This run uses the IHP SG13G2 PDK with a modified .lib file. The gates' delay, capacitance and power values were changed, so the results differ from those of the original IHP SG13G2. The other PDK files (.lef, .gds, wire RC) are unchanged.

**src/rtl/fd_reg_if.sv**
```systemverilog
// F/D pipeline register bus: F-stage fetch values and D-stage control in,
// registered D-stage instruction state out.
interface fd_reg_if;
    logic        req;
    logic        flush;
    logic        En_FD;
    logic [31:0] Pc_F;
    logic [31:0] Instr_F;
    logic        Jump_D;
    logic [31:0] Pc_D;
    logic [31:0] Instr_D;
    logic        BD_D;
    logic [4:0]  ExcCode_D;
    logic        Valid_D;

    // Fetch/hazard side: drives the F-stage values and pipeline control.
    modport master (
        output req, flush, En_FD, Pc_F, Instr_F, Jump_D,
        input  Pc_D, Instr_D, BD_D, ExcCode_D, Valid_D
    );

    // Register side: consumes F-stage values, presents the D-stage state.
    modport slave (
        input  req, flush, En_FD, Pc_F, Instr_F, Jump_D,
        output Pc_D, Instr_D, BD_D, ExcCode_D, Valid_D
    );
endinterface

```
**src/rtl/fd_reg.sv**
```systemverilog
// F/D pipeline register. Captures PC/instruction from fetch, flags fetch
// address errors (AdEL), marks delay-slot instructions and inserts bubbles
// on exception entry or flush.
module fd_reg #(
    parameter logic [31:0] PC_RESET   = 32'h0000_3000,
    parameter logic [31:0] PC_HANDLER = 32'h0000_4180,
    parameter logic [31:0] IM_LO      = 32'h0000_3000,
    parameter logic [31:0] IM_HI      = 32'h0000_6ffc,
    parameter logic [4:0]  EXC_ADEL   = 5'd4
) (
    input logic     clk,
    input logic     reset,
    fd_reg_if.slave fd
);

    logic adel;

    // Fetch address check: misaligned or outside instruction memory (unsigned).
    always_comb begin
        adel = (fd.Pc_F[1:0] != 2'b00) || (fd.Pc_F < IM_LO) || (fd.Pc_F > IM_HI);
    end

    // D-stage state: reset > req > flush > stall > capture. Bubbles keep a
    // meaningful PC because EPC logic downstream reads it. A faulting fetch
    // still advances as valid (nop word) so the exception is reported in order.
    always_ff @(posedge clk or negedge reset) begin
        if (!reset) begin
            fd.Pc_D      <= PC_RESET;
            fd.Instr_D   <= 32'h0;
            fd.BD_D      <= 1'b0;
            fd.ExcCode_D <= 5'd0;
            fd.Valid_D   <= 1'b0;
        end else if (fd.req) begin
            fd.Pc_D      <= PC_HANDLER;
            fd.Instr_D   <= 32'h0;
            fd.BD_D      <= 1'b0;
            fd.ExcCode_D <= 5'd0;
            fd.Valid_D   <= 1'b0;
        end else if (fd.flush) begin
            fd.Pc_D      <= fd.Pc_F;
            fd.Instr_D   <= 32'h0;
            fd.BD_D      <= 1'b0;
            fd.ExcCode_D <= 5'd0;
            fd.Valid_D   <= 1'b0;
        end else if (fd.En_FD) begin
            // Jump_D belongs to the instruction leaving D on this edge, so a
            // stalled branch marks nothing until its slot is really captured.
            fd.Pc_D      <= fd.Pc_F;
            fd.Instr_D   <= adel ? 32'h0 : fd.Instr_F;
            fd.BD_D      <= fd.Jump_D;
            fd.ExcCode_D <= adel ? EXC_ADEL : 5'd0;
            fd.Valid_D   <= 1'b1;
        end
    end

endmodule

```
**src/flat_wrapper.sv**
```systemverilog
// flat-port wrapper written by rule: the top's interface ports become plain ports
module fd_reg_flat 
#(
    parameter logic [31:0] PC_RESET   = 32'h0000_3000,
    parameter logic [31:0] PC_HANDLER = 32'h0000_4180,
    parameter logic [31:0] IM_LO      = 32'h0000_3000,
    parameter logic [31:0] IM_HI      = 32'h0000_6ffc,
    parameter logic [4:0]  EXC_ADEL   = 5'd4
)
  (clk, reset, fd_req, fd_flush, fd_En_FD, fd_Pc_F, fd_Instr_F, fd_Jump_D, fd_Pc_D, fd_Instr_D, fd_BD_D, fd_ExcCode_D, fd_Valid_D);
  fd_reg_if fd_i ();
  input logic clk;
  input logic reset;
  input wire logic [$bits(fd_i.req)-1:0] fd_req;
  input wire logic [$bits(fd_i.flush)-1:0] fd_flush;
  input wire logic [$bits(fd_i.En_FD)-1:0] fd_En_FD;
  input wire logic [$bits(fd_i.Pc_F)-1:0] fd_Pc_F;
  input wire logic [$bits(fd_i.Instr_F)-1:0] fd_Instr_F;
  input wire logic [$bits(fd_i.Jump_D)-1:0] fd_Jump_D;
  output wire logic [$bits(fd_i.Pc_D)-1:0] fd_Pc_D;
  output wire logic [$bits(fd_i.Instr_D)-1:0] fd_Instr_D;
  output wire logic [$bits(fd_i.BD_D)-1:0] fd_BD_D;
  output wire logic [$bits(fd_i.ExcCode_D)-1:0] fd_ExcCode_D;
  output wire logic [$bits(fd_i.Valid_D)-1:0] fd_Valid_D;
  assign fd_i.req = fd_req;
  assign fd_i.flush = fd_flush;
  assign fd_i.En_FD = fd_En_FD;
  assign fd_i.Pc_F = fd_Pc_F;
  assign fd_i.Instr_F = fd_Instr_F;
  assign fd_i.Jump_D = fd_Jump_D;
  assign fd_Pc_D = fd_i.Pc_D;
  assign fd_Instr_D = fd_i.Instr_D;
  assign fd_BD_D = fd_i.BD_D;
  assign fd_ExcCode_D = fd_i.ExcCode_D;
  assign fd_Valid_D = fd_i.Valid_D;
  fd_reg #(.PC_RESET(PC_RESET), .PC_HANDLER(PC_HANDLER), .IM_LO(IM_LO), .IM_HI(IM_HI), .EXC_ADEL(EXC_ADEL)) u_core (.clk(clk), .reset(reset), .fd(fd_i));
endmodule
```
**config.mk**
```make
export PLATFORM = ihp-sg13g2
export DESIGN_NAME = fd_reg_flat
export DESIGN_NICKNAME = d
export VERILOG_FILES = /design/src/rtl/fd_reg_if.sv /design/src/rtl/fd_reg.sv /design/src/flat_wrapper.sv
export SDC_FILE = /design/constraint.sdc
export NUM_CORES = 1
export LEC_CHECK = 0
export BUFFER_PORTS_ARGS = -buffer_cell sg13g2_buf_1
export CAP_MARGIN = 10
export CORE_ASPECT_RATIO = 1.1
export CORE_MARGIN = 24
export CORE_UTILIZATION = 40
export DETAILED_ROUTE_END_ITERATION = 10
export GPL_TIMING_DRIVEN = 0
export HOLD_SLACK_MARGIN = 0.1
export LIB_FILES = /design/modified/sg13g2_stdcell_typ_1p20V_25C.lib
export PLACE_DENSITY_LB_ADDON = 0.1
export REMOVE_ABC_BUFFERS = 1
export SYNTH_ARGS = -nofsm -noshare
export SYNTH_HDL_FRONTEND = slang
export SYNTH_SLANG_ARGS = --single-unit
```
**constraint.sdc**
```tcl
create_clock -name clk -period 1.5 [get_ports clk]
set_clock_uncertainty 0.1 [all_clocks]
set_input_delay 0 -clock clk [delete_from_list [all_inputs] [get_ports clk]]
set_output_delay 0 -clock clk [all_outputs]
set_load 0.02 [all_outputs]
```
**ihp-sg13g2_excerpts/config.mk**
```make
# Excerpt of ihp-sg13g2/config.mk
# The design's config.mk overrides what is set with ?=.
export DONT_USE_CELLS += \
sg13g2_lgcp_1 \
sg13g2_sighold \
sg13g2_slgcp_1 \
sg13g2_dfrbp_2
export IO_PLACER_V ?= Metal2
export IO_PLACER_H ?= Metal3
export CORE_MARGIN ?= 17.5
export PLACE_DENSITY ?= 0.65
export MIN_ROUTING_LAYER    ?= Metal2
export MAX_ROUTING_LAYER    ?= Metal5
```
**ihp-sg13g2_excerpts/tech.lef**
```lef
# Excerpt of ihp-sg13g2/lef/sg13g2_tech.lef
LAYER Metal1
  TYPE ROUTING ;
  DIRECTION HORIZONTAL ;
  PITCH 0.42 ;
  WIDTH 0.16 ;
END Metal1
LAYER Metal2
  TYPE ROUTING ;
  DIRECTION VERTICAL ;
  PITCH 0.48 ;
  WIDTH 0.20 ;
END Metal2
LAYER Metal3
  TYPE ROUTING ;
  DIRECTION HORIZONTAL ;
  PITCH 0.42 ;
  WIDTH 0.20 ;
END Metal3
LAYER Metal4
  TYPE ROUTING ;
  DIRECTION VERTICAL ;
  PITCH 0.48 ;
  WIDTH 0.20 ;
END Metal4
LAYER Metal5
  TYPE ROUTING ;
  DIRECTION HORIZONTAL ;
  PITCH 0.42 ;
  WIDTH 0.20 ;
END Metal5
# Excerpt of ihp-sg13g2/lef/sg13g2_stdcell.lef
SITE CoreSite
  CLASS CORE ;
  SIZE 0.48 BY 3.78 ;
END CoreSite
```
**ihp-sg13g2_excerpts/setRC.tcl**
```tcl
# Excerpt of ihp-sg13g2/setRC.tcl
# kohm/um and pF/um, for estimates until the routed wires are extracted.
set_layer_rc -layer Metal2 -resistance 2.53519E-03 -capacitance 1.69121E-04
set_layer_rc -layer Metal3 -resistance 1.54329E-03 -capacitance 1.82832E-04
set_layer_rc -layer Metal4 -resistance 6.31424E-04 -capacitance 1.66454E-04
set_layer_rc -layer Metal5 -resistance 6.84051E-04 -capacitance 8.57431E-05
set_wire_rc -signal -resistance 2.07259E-03 -capacitance 1.73072E-04
set_wire_rc -clock -resistance 2.48603E-03 -capacitance 1.44812E-04
```
**ihp-sg13g2_excerpts/modified/cells.lib**
```liberty
/* modified .lib: these are not the original PDK's values */
/* Excerpt of the modified library that the flow read. It holds, for a selection of cell families,
   the type with the most total area after synthesis. Some cells of the worst setup path after
   synthesis are included. Some of that path's arcs have their delay table, with only the index
   points near the path's slews and loads. The other tables are samples, cut to their first index
   points. Other cells, attributes and tables are omitted. */
/* /design/modified/sg13g2_stdcell_typ_1p20V_25C.lib (modified) */
library (sg13g2_stdcell_typ_1p20V_25C) {
  delay_model : table_lookup;
  capacitive_load_unit (1,pf);
  leakage_power_unit : "1pW";
  time_unit : "1ns";
  voltage_unit : "1V";
  nom_voltage : 1.2;
  power_lut_template (POWER_7x7ds1) {
    variable_1 : input_transition_time;
    variable_2 : total_output_net_capacitance;
  }
  lu_table_template (TIMING_DELAY_7x7ds1) {
    variable_1 : input_net_transition;
    variable_2 : total_output_net_capacitance;
  }
  power_lut_template (passive_POWER_7x1ds1) {
    variable_1 : input_transition_time;
  }
  cell (sg13g2_a21oi_1) {
    area : 9.072;
    cell_leakage_power : 85.8578;
    pin (Y) {
      direction : "output";
      function : "!((A1*A2)+B1)";
      max_capacitance : 0.3;
      timing () {
        related_pin : "A2";
        timing_sense : negative_unate;
        timing_type : combinational;
        cell_rise (TIMING_DELAY_7x7ds1) {
          index_1 ("0.0186, 0.0966");
          index_2 ("0.001, 0.0234, 0.039");
          values ( \
            "0.0335168, 0.113735, 0.168847", \
            "0.0507059, 0.133979, 0.189176" \
          );
        }
      }
      internal_power () {
        related_pin : "B1";
        rise_power (POWER_7x7ds1) {
          index_1 ("0.0186, 0.0966, 0.174");
          index_2 ("0.001, 0.0234, 0.039");
          values ( \
            "0.00352765, 0.00423149, 0.00416656", \
            "0.00343414, 0.00384002, 0.00391557", \
            "0.00367638, 0.0037196, 0.0038132" \
          );
        }
      }
    }
    pin (A1) {
      direction : "input";
      capacitance : 0.00310434;
      rise_capacitance : 0.0030755;
      fall_capacitance : 0.00313318;
    }
    pin (A2) {
      direction : "input";
      capacitance : 0.00314097;
      rise_capacitance : 0.00318869;
      fall_capacitance : 0.00309325;
    }
    pin (B1) {
      direction : "input";
      capacitance : 0.00296464;
      rise_capacitance : 0.00303726;
      fall_capacitance : 0.00289202;
    }
  }
  cell (sg13g2_and4_1) {
    area : 14.5152;
    cell_leakage_power : 109.374;
    pin (X) {
      direction : "output";
      function : "(A*B*C*D)";
      max_capacitance : 0.3;
      timing () {
        related_pin : "B";
        timing_sense : positive_unate;
        timing_type : combinational;
        cell_rise (TIMING_DELAY_7x7ds1) {
          index_1 ("0.0186, 0.0966");
          index_2 ("0.001, 0.0234");
          values ( \
            "0.12248, 0.202365", \
            "0.150764, 0.230923" \
          );
        }
      }
    }
    pin (A) {
      direction : "input";
      capacitance : 0.0020617;
      rise_capacitance : 0.00205007;
      fall_capacitance : 0.00207333;
    }
    pin (B) {
      direction : "input";
      capacitance : 0.00217134;
      rise_capacitance : 0.00220133;
      fall_capacitance : 0.00214134;
    }
    pin (C) {
      direction : "input";
      capacitance : 0.00216734;
      rise_capacitance : 0.00220542;
      fall_capacitance : 0.00212925;
    }
    pin (D) {
      direction : "input";
      capacitance : 0.00217426;
      rise_capacitance : 0.00222056;
      fall_capacitance : 0.00212795;
    }
  }
  cell (sg13g2_buf_2) {
    area : 9.072;
    cell_leakage_power : 183.36;
    pin (X) {
      direction : "output";
      function : "A";
      max_capacitance : 0.6;
      timing () {
        related_pin : "A";
        timing_sense : positive_unate;
        timing_type : combinational;
        cell_rise (TIMING_DELAY_7x7ds1) {
          index_1 ("0.0186, 0.0966");
          index_2 ("0.001, 0.0468");
          values ( \
            "0.0476581, 0.107272", \
            "0.0794821, 0.140015" \
          );
        }
      }
    }
    pin (A) {
      direction : "input";
      capacitance : 0.0031693;
      rise_capacitance : 0.00322223;
      fall_capacitance : 0.00311638;
    }
  }
  cell (sg13g2_dfrbpq_1) {
    area : 48.9888;
    cell_leakage_power : 510.516;
    pin (Q) {
      direction : "output";
      function : "IQ";
      max_capacitance : 0.3;
      timing () {
        related_pin : "CLK";
        timing_sense : non_unate;
        timing_type : rising_edge;
        cell_rise (TIMING_DELAY_7x7ds1) {
          index_1 ("0.0186, 0.0966, 0.174");
          index_2 ("0.001, 0.0234, 0.039");
          values ( \
            "0.107855, 0.152874, 0.182762", \
            "0.133779, 0.179194, 0.209162", \
            "0.151491, 0.196822, 0.226783" \
          );
        }
      }
    }
    pin (CLK) {
      direction : "input";
      capacitance : 0.00318513;
      rise_capacitance : 0.00341475;
      fall_capacitance : 0.00291724;
      internal_power () {
        rise_power (passive_POWER_7x1ds1) {
          index_1 ("0.0186, 0.0966");
          values ( \
            "0.0133666, 0.0128992" \
          );
        }
      }
    }
    pin (D) {
      direction : "input";
      capacitance : 0.00163256;
      rise_capacitance : 0.00162096;
      fall_capacitance : 0.00164418;
    }
    pin (RESET_B) {
      direction : "input";
      capacitance : 0.00584966;
      rise_capacitance : 0.00586108;
      fall_capacitance : 0.00584014;
    }
    ff (IQ,IQN) {
      clear : "RESET_B'";
      clocked_on : "CLK";
      next_state : "D";
    }
  }
  cell (sg13g2_inv_1) {
    area : 5.4432;
    cell_leakage_power : 40.322;
    pin (Y) {
      direction : "output";
      function : "!(A)";
      max_capacitance : 0.3;
      timing () {
        related_pin : "A";
        timing_sense : negative_unate;
        timing_type : combinational;
        cell_rise (TIMING_DELAY_7x7ds1) {
          index_1 ("0.0186, 0.0966");
          index_2 ("0.001, 0.0234, 0.039");
          values ( \
            "0.0156292, 0.0645216, 0.0973841", \
            "0.0302734, 0.096808, 0.13098" \
          );
        }
      }
    }
    pin (A) {
      direction : "input";
      capacitance : 0.00243733;
      rise_capacitance : 0.00248132;
      fall_capacitance : 0.00239335;
    }
  }
  cell (sg13g2_nand2b_1) {
    area : 9.072;
    cell_leakage_power : 120.901;
    pin (Y) {
      direction : "output";
      function : "!(!A_N*B)";
      max_capacitance : 0.3;
      internal_power () {
        related_pin : "B";
        rise_power (POWER_7x7ds1) {
          index_1 ("0.0186, 0.0966, 0.174");
          index_2 ("0.001, 0.0234, 0.039");
          values ( \
            "0.00187411, 0.00201457, 0.00199054", \
            "0.0017414, 0.00189357, 0.00191573", \
            "0.00186101, 0.00183822, 0.0018718" \
          );
        }
      }
    }
    pin (A_N) {
      direction : "input";
      capacitance : 0.00199554;
      rise_capacitance : 0.00202217;
      fall_capacitance : 0.00196891;
    }
    pin (B) {
      direction : "input";
      capacitance : 0.00269258;
      rise_capacitance : 0.0027979;
      fall_capacitance : 0.00258727;
    }
  }
  cell (sg13g2_nand4_1) {
    area : 10.8864;
    pin (Y) {
      direction : "output";
      function : "!(A*B*C*D)";
      max_capacitance : 0.3;
      timing () {
        related_pin : "B";
        timing_sense : negative_unate;
        timing_type : combinational;
        cell_fall (TIMING_DELAY_7x7ds1) {
          index_1 ("0.0186, 0.0966");
          index_2 ("0.001, 0.0234, 0.039");
          values ( \
            "0.0505685, 0.176931, 0.263788", \
            "0.0689442, 0.19967, 0.286953" \
          );
        }
      }
    }
    pin (A) {
      direction : "input";
      capacitance : 0.00255522;
      rise_capacitance : 0.0025832;
      fall_capacitance : 0.00252723;
    }
    pin (B) {
      direction : "input";
      capacitance : 0.0026792;
      rise_capacitance : 0.00276521;
      fall_capacitance : 0.00259318;
    }
    pin (C) {
      direction : "input";
      capacitance : 0.00269587;
      rise_capacitance : 0.00279319;
      fall_capacitance : 0.00259855;
    }
    pin (D) {
      direction : "input";
      capacitance : 0.00266941;
      rise_capacitance : 0.00277793;
      fall_capacitance : 0.0025609;
    }
  }
  cell (sg13g2_nor3_1) {
    area : 9.072;
    cell_leakage_power : 73.2148;
    pin (Y) {
      direction : "output";
      function : "!(A+B+C)";
      max_capacitance : 0.3;
    }
    pin (A) {
      direction : "input";
      capacitance : 0.0033723;
      rise_capacitance : 0.00332655;
      fall_capacitance : 0.00341804;
    }
    pin (B) {
      direction : "input";
      capacitance : 0.00338493;
      rise_capacitance : 0.00337417;
      fall_capacitance : 0.00339571;
    }
    pin (C) {
      direction : "input";
      capacitance : 0.00324661;
      rise_capacitance : 0.00333332;
      fall_capacitance : 0.0031599;
    }
  }
  cell (sg13g2_nor4_2) {
    area : 21.7728;
    pin (Y) {
      direction : "output";
      function : "!(A+B+C+D)";
      max_capacitance : 0.6;
      timing () {
        related_pin : "A";
        timing_sense : negative_unate;
        timing_type : combinational;
        cell_rise (TIMING_DELAY_7x7ds1) {
          index_1 ("0.0186, 0.0966, 0.174");
          index_2 ("0.001, 0.0468, 0.078");
          values ( \
            "0.0633863, 0.220085, 0.325182", \
            "0.0778962, 0.234908, 0.340382", \
            "0.087389, 0.246043, 0.351636" \
          );
        }
      }
    }
    pin (A) {
      direction : "input";
      capacitance : 0.00644995;
      rise_capacitance : 0.00637543;
      fall_capacitance : 0.00652445;
    }
    pin (B) {
      direction : "input";
      capacitance : 0.00640322;
      rise_capacitance : 0.00638379;
      fall_capacitance : 0.00642264;
    }
    pin (C) {
      direction : "input";
      capacitance : 0.00635271;
      rise_capacitance : 0.00638417;
      fall_capacitance : 0.00632125;
    }
    pin (D) {
      direction : "input";
      capacitance : 0.00619805;
      rise_capacitance : 0.00640492;
      fall_capacitance : 0.00599117;
    }
  }
  cell (sg13g2_o21ai_1) {
    area : 9.072;
    cell_leakage_power : 126.64;
    pin (Y) {
      direction : "output";
      function : "!((A1+A2)*B1)";
      max_capacitance : 0.3;
      timing () {
        related_pin : "A1";
        timing_sense : negative_unate;
        timing_type : combinational;
        cell_rise (TIMING_DELAY_7x7ds1) {
          index_1 ("0.0186, 0.0966");
          index_2 ("0.001, 0.0234, 0.039");
          values ( \
            "0.043447, 0.145358, 0.21514", \
            "0.0619764, 0.166421, 0.236387" \
          );
        }
      }
    }
    pin (A1) {
      direction : "input";
      capacitance : 0.00407958;
      rise_capacitance : 0.00419166;
      fall_capacitance : 0.00396749;
    }
    pin (A2) {
      direction : "input";
      capacitance : 0.00404213;
      rise_capacitance : 0.00426832;
      fall_capacitance : 0.00381593;
    }
    pin (B1) {
      direction : "input";
      capacitance : 0.00388365;
      rise_capacitance : 0.00399254;
      fall_capacitance : 0.00377476;
    }
  }
  cell (sg13g2_or2_1) {
    area : 9.072;
    cell_leakage_power : 82.7244;
    pin (X) {
      direction : "output";
      function : "(A+B)";
      max_capacitance : 0.3;
      timing () {
        related_pin : "A";
        timing_sense : positive_unate;
        timing_type : combinational;
        cell_rise (TIMING_DELAY_7x7ds1) {
          index_1 ("0.0186, 0.0966, 0.174");
          index_2 ("0.001, 0.0234, 0.039");
          values ( \
            "0.0326927, 0.0709578, 0.0961489", \
            "0.0542476, 0.0928162, 0.118038", \
            "0.0681483, 0.107221, 0.132419" \
          );
        }
      }
    }
    pin (A) {
      direction : "input";
      capacitance : 0.00274031;
      rise_capacitance : 0.00272982;
      fall_capacitance : 0.00275079;
    }
    pin (B) {
      direction : "input";
      capacitance : 0.0025498;
      rise_capacitance : 0.00260735;
      fall_capacitance : 0.00249225;
    }
  }
  cell (sg13g2_tielo) {
    area : 7.2576;
    cell_leakage_power : 43.386;
    pin (L_LO) {
      direction : "output";
      function : "0";
    }
  }
  cell (sg13g2_xnor2_1) {
    area : 14.5152;
    cell_leakage_power : 116.86;
    pin (Y) {
      direction : "output";
      function : "!(A^B)";
      max_capacitance : 0.3;
      timing () {
        related_pin : "A";
        timing_sense : non_unate;
        timing_type : combinational;
        cell_rise (TIMING_DELAY_7x7ds1) {
          index_1 ("0.0186, 0.0966, 0.174");
          index_2 ("0.001, 0.0234");
          values ( \
            "0.0587478, 0.201328", \
            "0.0884928, 0.23607", \
            "0.106971, 0.266076" \
          );
        }
      }
    }
    pin (A) {
      direction : "input";
      capacitance : 0.00517205;
      rise_capacitance : 0.00520258;
      fall_capacitance : 0.00514151;
    }
    pin (B) {
      direction : "input";
      capacitance : 0.00468125;
      rise_capacitance : 0.00470084;
      fall_capacitance : 0.00466165;
    }
  }
}
```
(results with the modified .lib)
======== Word level (Yosys, flattened, before mapping) ========
Index checks and enable logic that the tools add are counted.
storage, ports and cells
  output and inout port bits .............. 71
  bits of input ports ..................... 70
  bits in registers ....................... 71
  word-level logic and storage cells ...... 28
operators by class
  order comparisons ....................... 2
  reduce and logical (&&, ||, !) cells .... 4
  muxes and demuxes ....................... 17
operators with widths
  cell                                                                    number
  32-bit 2-to-1 mux                                                       7
  32-bit by 15-bit > comparator with 1-bit output, second input constant  1
  32-bit by 14-bit < comparator with 1-bit output, second input constant  1
  5-bit 2-to-1 mux                                                        3
  1-bit 2-to-1 mux                                                        6
  3-bit 2-to-1 mux                                                        1
  3-bit nonzero test                                                      1
  1-bit logical OR                                                        2
  2-bit nonzero test                                                      1

======== Logic depth before layout (Yosys ltp) ========
  depth after elaboration ................. 7
  gate-level depth with buffers ........... 7
  depth with buffers taken out ............ 4

======== Least setup slack after synthesis ========
OpenSTA, ideal clock, no wires.
  path kind ............................... input port to flip-flop
  start point ............................. input fd_Pc_F[20]
  end point ............................... register, netlist name u_core.fd.Instr_D[18]
  setup slack ............................. 0.820 ns
  arrival time ............................ 0.498 ns
  stages .................................. 6
  path buffers ............................ 2
  setup time .............................. 0.082 ns
  cell sequence ........................... nor4_2 > and4_1 > buf_2 > buf_8 > nand4_1 > a21oi_1
between the ends
  word-level cells in the longest chain between the ends .. 7
  elaborated cells on any way between the ends .. 8
  classes of those cells .................. order compare: 2; mux: 4; reduce/logical: 2
RTL lines
  item                                             RTL line            RTL
  start: declaration                               flat_wrapper.sv:17  input wire logic [$bits(fd_i.Pc_F)-1:0] fd_Pc_F;
  32-bit by 14-bit < comparator with 1-bit output  fd_reg.sv:20        adel = (fd.Pc_F[1:0] != 2'b00) || (fd.Pc_F < IM_LO) || (fd.Pc_F > IM_HI);
  1-bit logical OR                                 fd_reg.sv:20
  1-bit logical OR *                               fd_reg.sv:20
  32-bit 2-to-1 mux *                              fd_reg.sv:49        fd.Instr_D <= adel ? 32'h0 : fd.Instr_F;
  32-bit 2-to-1 mux *                              fd_reg.sv:45        end else if (fd.En_FD) begin
  32-bit 2-to-1 mux *                              fd_reg.sv:39        end else if (fd.flush) begin
  32-bit 2-to-1 mux *                              fd_reg.sv:33        end else if (fd.req) begin
Mark *: on every way between the ends. The rest lies on a longest branch, timed or not. The select of a mux whose other input is x is not followed.
A chain may end at the register's enable or synchronous reset.

======== Final worst setup path ========
  start point ............................. input fd_Pc_F[29]
  end point ............................... register, netlist name u_core.fd.Instr_D[17]
between the ends
  word-level cells in the longest chain between the ends .. 7
  elaborated cells on any way between the ends .. 8
  classes of those cells .................. order compare: 2; mux: 4; reduce/logical: 2
RTL lines
  item                                             RTL line
  32-bit by 14-bit < comparator with 1-bit output  fd_reg.sv:20
  1-bit logical OR                                 fd_reg.sv:20
  1-bit logical OR *                               fd_reg.sv:20
  32-bit 2-to-1 mux *                              fd_reg.sv:49
  32-bit 2-to-1 mux *                              fd_reg.sv:45
  32-bit 2-to-1 mux *                              fd_reg.sv:39
  32-bit 2-to-1 mux *                              fd_reg.sv:33
Marks and branches as above.

======== The excerpt's cells in the synthesized netlist ========
cells by type
  library cell                  number  area (um^2)
  dfrbpq_1                      67      3282.2
  nand2b_1                      60      544.3
  nand4_1                       32      348.4
  a21oi_1                       38      344.7
  o21ai_1                       27      244.9
  buf_2                         15      136.1
  nor3_1                        6       54.4
  inv_1                         7       38.1
  nor4_2                        1       21.8
  and4_1                        1       14.5
  xnor2_1                       1       14.5
  or2_1                         1       9.1
  tielo                         1       7.3
  types not in the excerpt (8)  58      489.9
  all cells                     315     5550.2

======== Slew, load and delay along the worst setup path after synthesis ========
OpenSTA, ideal clock, no wires.
launch
  path kind ............................... input port to flip-flop
  arrival at the input port ............... 0.0000 ns
arcs
  library cell  pins     transitions   input slew (ns)  fanout  load (pF)  arc delay (ns)
  nor4_2        A to Y   fall to rise  0.0000           1       0.0022     0.0640
  and4_1        B to X   rise to rise  0.0463           1       0.0032     0.1404
  buf_2         A to X   rise to rise  0.0384           6       0.0393     0.1058
  buf_8         A to X   rise to rise  0.0764           10      0.0276     0.0802
  nand4_1       B to Y   rise to fall  0.0253           1       0.0031     0.0640
  a21oi_1       A2 to Y  fall to rise  0.0534           1       0.0016     0.0434
end of the path
  arrival time ............................ 0.4980 ns
  data required time ...................... 1.3176 ns
  setup slack ............................. 0.8196 ns

(results with the modified .lib)
==> reports/qor.yml <==
logic_synthesis:
  synth_commonest_cells: "dfrbpq_1 (67), nand2b_1 (60), a21oi_1 (38)"
  syn_area_per_cell_um2: 17.6
  synth_top_cells_by_area: "dfrbpq_1 (59%), nand2b_1 (9.8%), nand4_1 (6.3%)"
  yosys.area.top_type: "dfrbpq_1"
  synth_flop_cell: "dfrbpq_1"
  yosys_warnings: 1
  synth_top_area_frac: 0.591
  yosysMostFrequentCell: "dfrbpq_1"
  syn_area_um2: 5550
  ys_seq_area_frac: 0.591
  synth.distinct_cells: 21
  ys_ff_latch: 67
  netlist_instances: 315
timing:
  period_share: 0.980
  drv_fanout: 1
  finalMaxSlewViolations: 0
  finalSetupViolCount: 0
  fmax_ghz: 0.680
  finalCriticalPeriod_ns: 1.47
  layout_setup_ws_ns: 0.0293
  hold_violations: 0
  maxSlewHeadroom: 0.907
  worstMarginPinSlew_ns: 0.234
floorplanning:
  die_w_um: 160
  num_rows: 32
  nWellTaps: 0
  start_util: 0.410
  die_h_um: 172
  die-area_um2: 27500
  core_area_um2: 13500
  io_pins: 141
critical_path:
  critPathRequiredTime_ns: 1.61
  cp.arrival_ns: 1.59
  path_max_fanout: 8
  crit_type: "input pin to flip-flop"
  crit_path_end_kind: "flip-flop"
  crit_path_start_kind: "input pin"
  r2r_cells: 3
drt:
  drc: 0
  drt.antenna.violating_nets: 0
  post_drt_wl_per_cell_um: 27.1
  via_per_inst: 5.22
  drt-metal2-wl_um: 10300
  wl_metal4_um: 317
  via_count: 3592
  drt_wl_total_um: 18600
  drtIter0Drc: 215
  routed-wl-metal3_um: 8010
  dr.pass1.iters: 4
cells_and_area:
  fillers: 598
  fin_nets: 747
  final_util: 0.753
  diodes: 0
  syn_to_final_growth_pct: 83.5
  drive_gt1_frac: 0.0581
  instances_no_fill: 688
power:
  leakage_nw: 268
  p_per_area_nw_per_um2: 545
  ir_drop_mv: 11.0
placement:
  dp_hpwl_um: 11700
  place_congestion: 0.562
  place_inst: 473
  pre_cts_slack_ns: -0.150
  port_buffers: 136
grt:
  grt_pass1_wl_um: 25000
  antenna_found_initial: 0
  grt_pass1_vias: 3490
  grt_overflow: 0
  grt_max_degree: 17
  track_usage: 0.0826
run:
  cap_violations: 0
clock_tree:
  cts-root-buf: "buf_4"
  htreeDepth: 4
  path_clk_slew_ns: 0.03
  clkSinkCount: 67
  insertion_delay_ns: 0.30
  clockBufferDepth: 2
  cts-buffers-inserted: 17
  tritoncts: "built"
run_status:
  status: "complete, but fails checks"
  violations: "max-fanout violations"
hold_path:
  whs_path_depth: 2
  hold_class: "flip-flop to flip-flop"
cell families (layout without fill, tap and decap cells):
kind of cell | after synthesis | after routing | synth area share
and+or+nand+nor | 141 | 141 | 0.235
other | 1 | 4 | 0.00131
buffers and inverters | 40 | 410 | 0.0637
xor gates and xnor gates | 1 | 1 | 0.00262
DFF | 67 | 67 | 0.591
AOI/OAI and AO/OA | 65 | 65 | 0.106
metal layers:
metal,global-route usage,share of wire,vias to the layer above
Metal5,0,0,-
Metal4,0.00101,0.017,0
Metal3,0.130,0.43,63
Metal2,0.209,0.55,1672
Metal1,-,-,1857
registers in the layout, indices dropped and copies added, names as in the netlist:
signal	cells
u_core.fd.Valid_D	1
u_core.fd.Instr_D	32
u_core.fd.ExcCode_D	1
u_core.fd.BD_D	1
u_core.fd.Pc_D	32
cells in the final DEF (no fill, tap or decap), drive strengths merged, types with 4 or more instances in the layout:
| cell | Yosys | routed |
|---|---|---|
| nand2b | 60 | 60 |
| nand4 | 32 | 32 |
| nor2 | 5 | 5 |
| inv | 7 | 7 |
| nand2 | 29 | 29 |
| a21oi | 38 | 38 |
| buf | 33 | 217 |
| dfrbpq | 67 | 67 |
| o21ai | 27 | 27 |
| dlygate4sd3 | 0 | 186 |
| nor3 | 6 | 6 |
| tielo | 1 | 4 |
| nor4 | 4 | 4 |
area by class of cell:
class	instances	area (um^2)	area share
Clock buffer	30	510	0.0501
Inverter	7	38.1	0.00374
Multi-Input combinational cell	207	1910	0.187
Sequential cell	67	3280	0.322
Tie cell	4	29.0	0.00285
Timing Repair Buffer	373	4420	0.434
power by group:
part           internal [W]  switching, W  total, W
sequential          0.00299     0.0000175   0.00301
clock               0.00132      0.000590   0.00191
combinational      0.000418      0.000224  0.000642
per-stage QoR:
| stage | hold slack (ns) | setup TNS [ns] | cell area, um^2 | total power, W |
|---|---|---|---|---|
| 6_report | 0.0892 | 0 | 10200 | 0.00555 |
| 5_1_grt | 0.102 | -0.136 | 10200 | 0.00571 |
| 4_1_cts | -0.280 | 0 | 8810 | 0.00542 |
| 3_5_place_dp | 0.0234 | -0.778 | 6620 | 0.00335 |
| 3_3_place_gp | 0.0185 | -44.54 | 6240 | 0.00332 |
| 2_1_floorplan | -0.0331 | 0 | 5260 | 0.00315 |
worst paths after layout:
path | from | to | slack (ns)
min in group asynchronous | reset | u_core.fd.Pc_D[2] | 0.23
max | fd_Pc_F[29] | u_core.fd.Instr_D[17] | 0.03
max reg2reg | u_core.fd.Instr_D[2] | u_core.fd.Instr_D[2] | 0.77
min reg2reg | u_core.fd.Pc_D[18] | u_core.fd.Pc_D[18] | 0.09
max in group asynchronous | reset | u_core.fd.Valid_D | 0.51
min | u_core.fd.Pc_D[18] | u_core.fd.Pc_D[18] | 0.09
critical path, stage by stage:
cell	delay [ns]
buf_1	0.05
dlygate4sd3_1	0.33
nor4_1	0.08
and2_1	0.20
buf_4	0.15
nand4_1	0.07
dlygate4sd3_1	0.33
a21oi_1	0.05
dlygate4sd3_1	0.32
timing repair:
action                                 in CTS  in global routing
hold buffers                              103                 83
endpoints found under the hold margin      74                 43
gates resized for setup                     0                 10
setup buffers                               0                  0
setup endpoints to repair                   0                 14
Note: power is estimated with default switching activity, not from simulation.
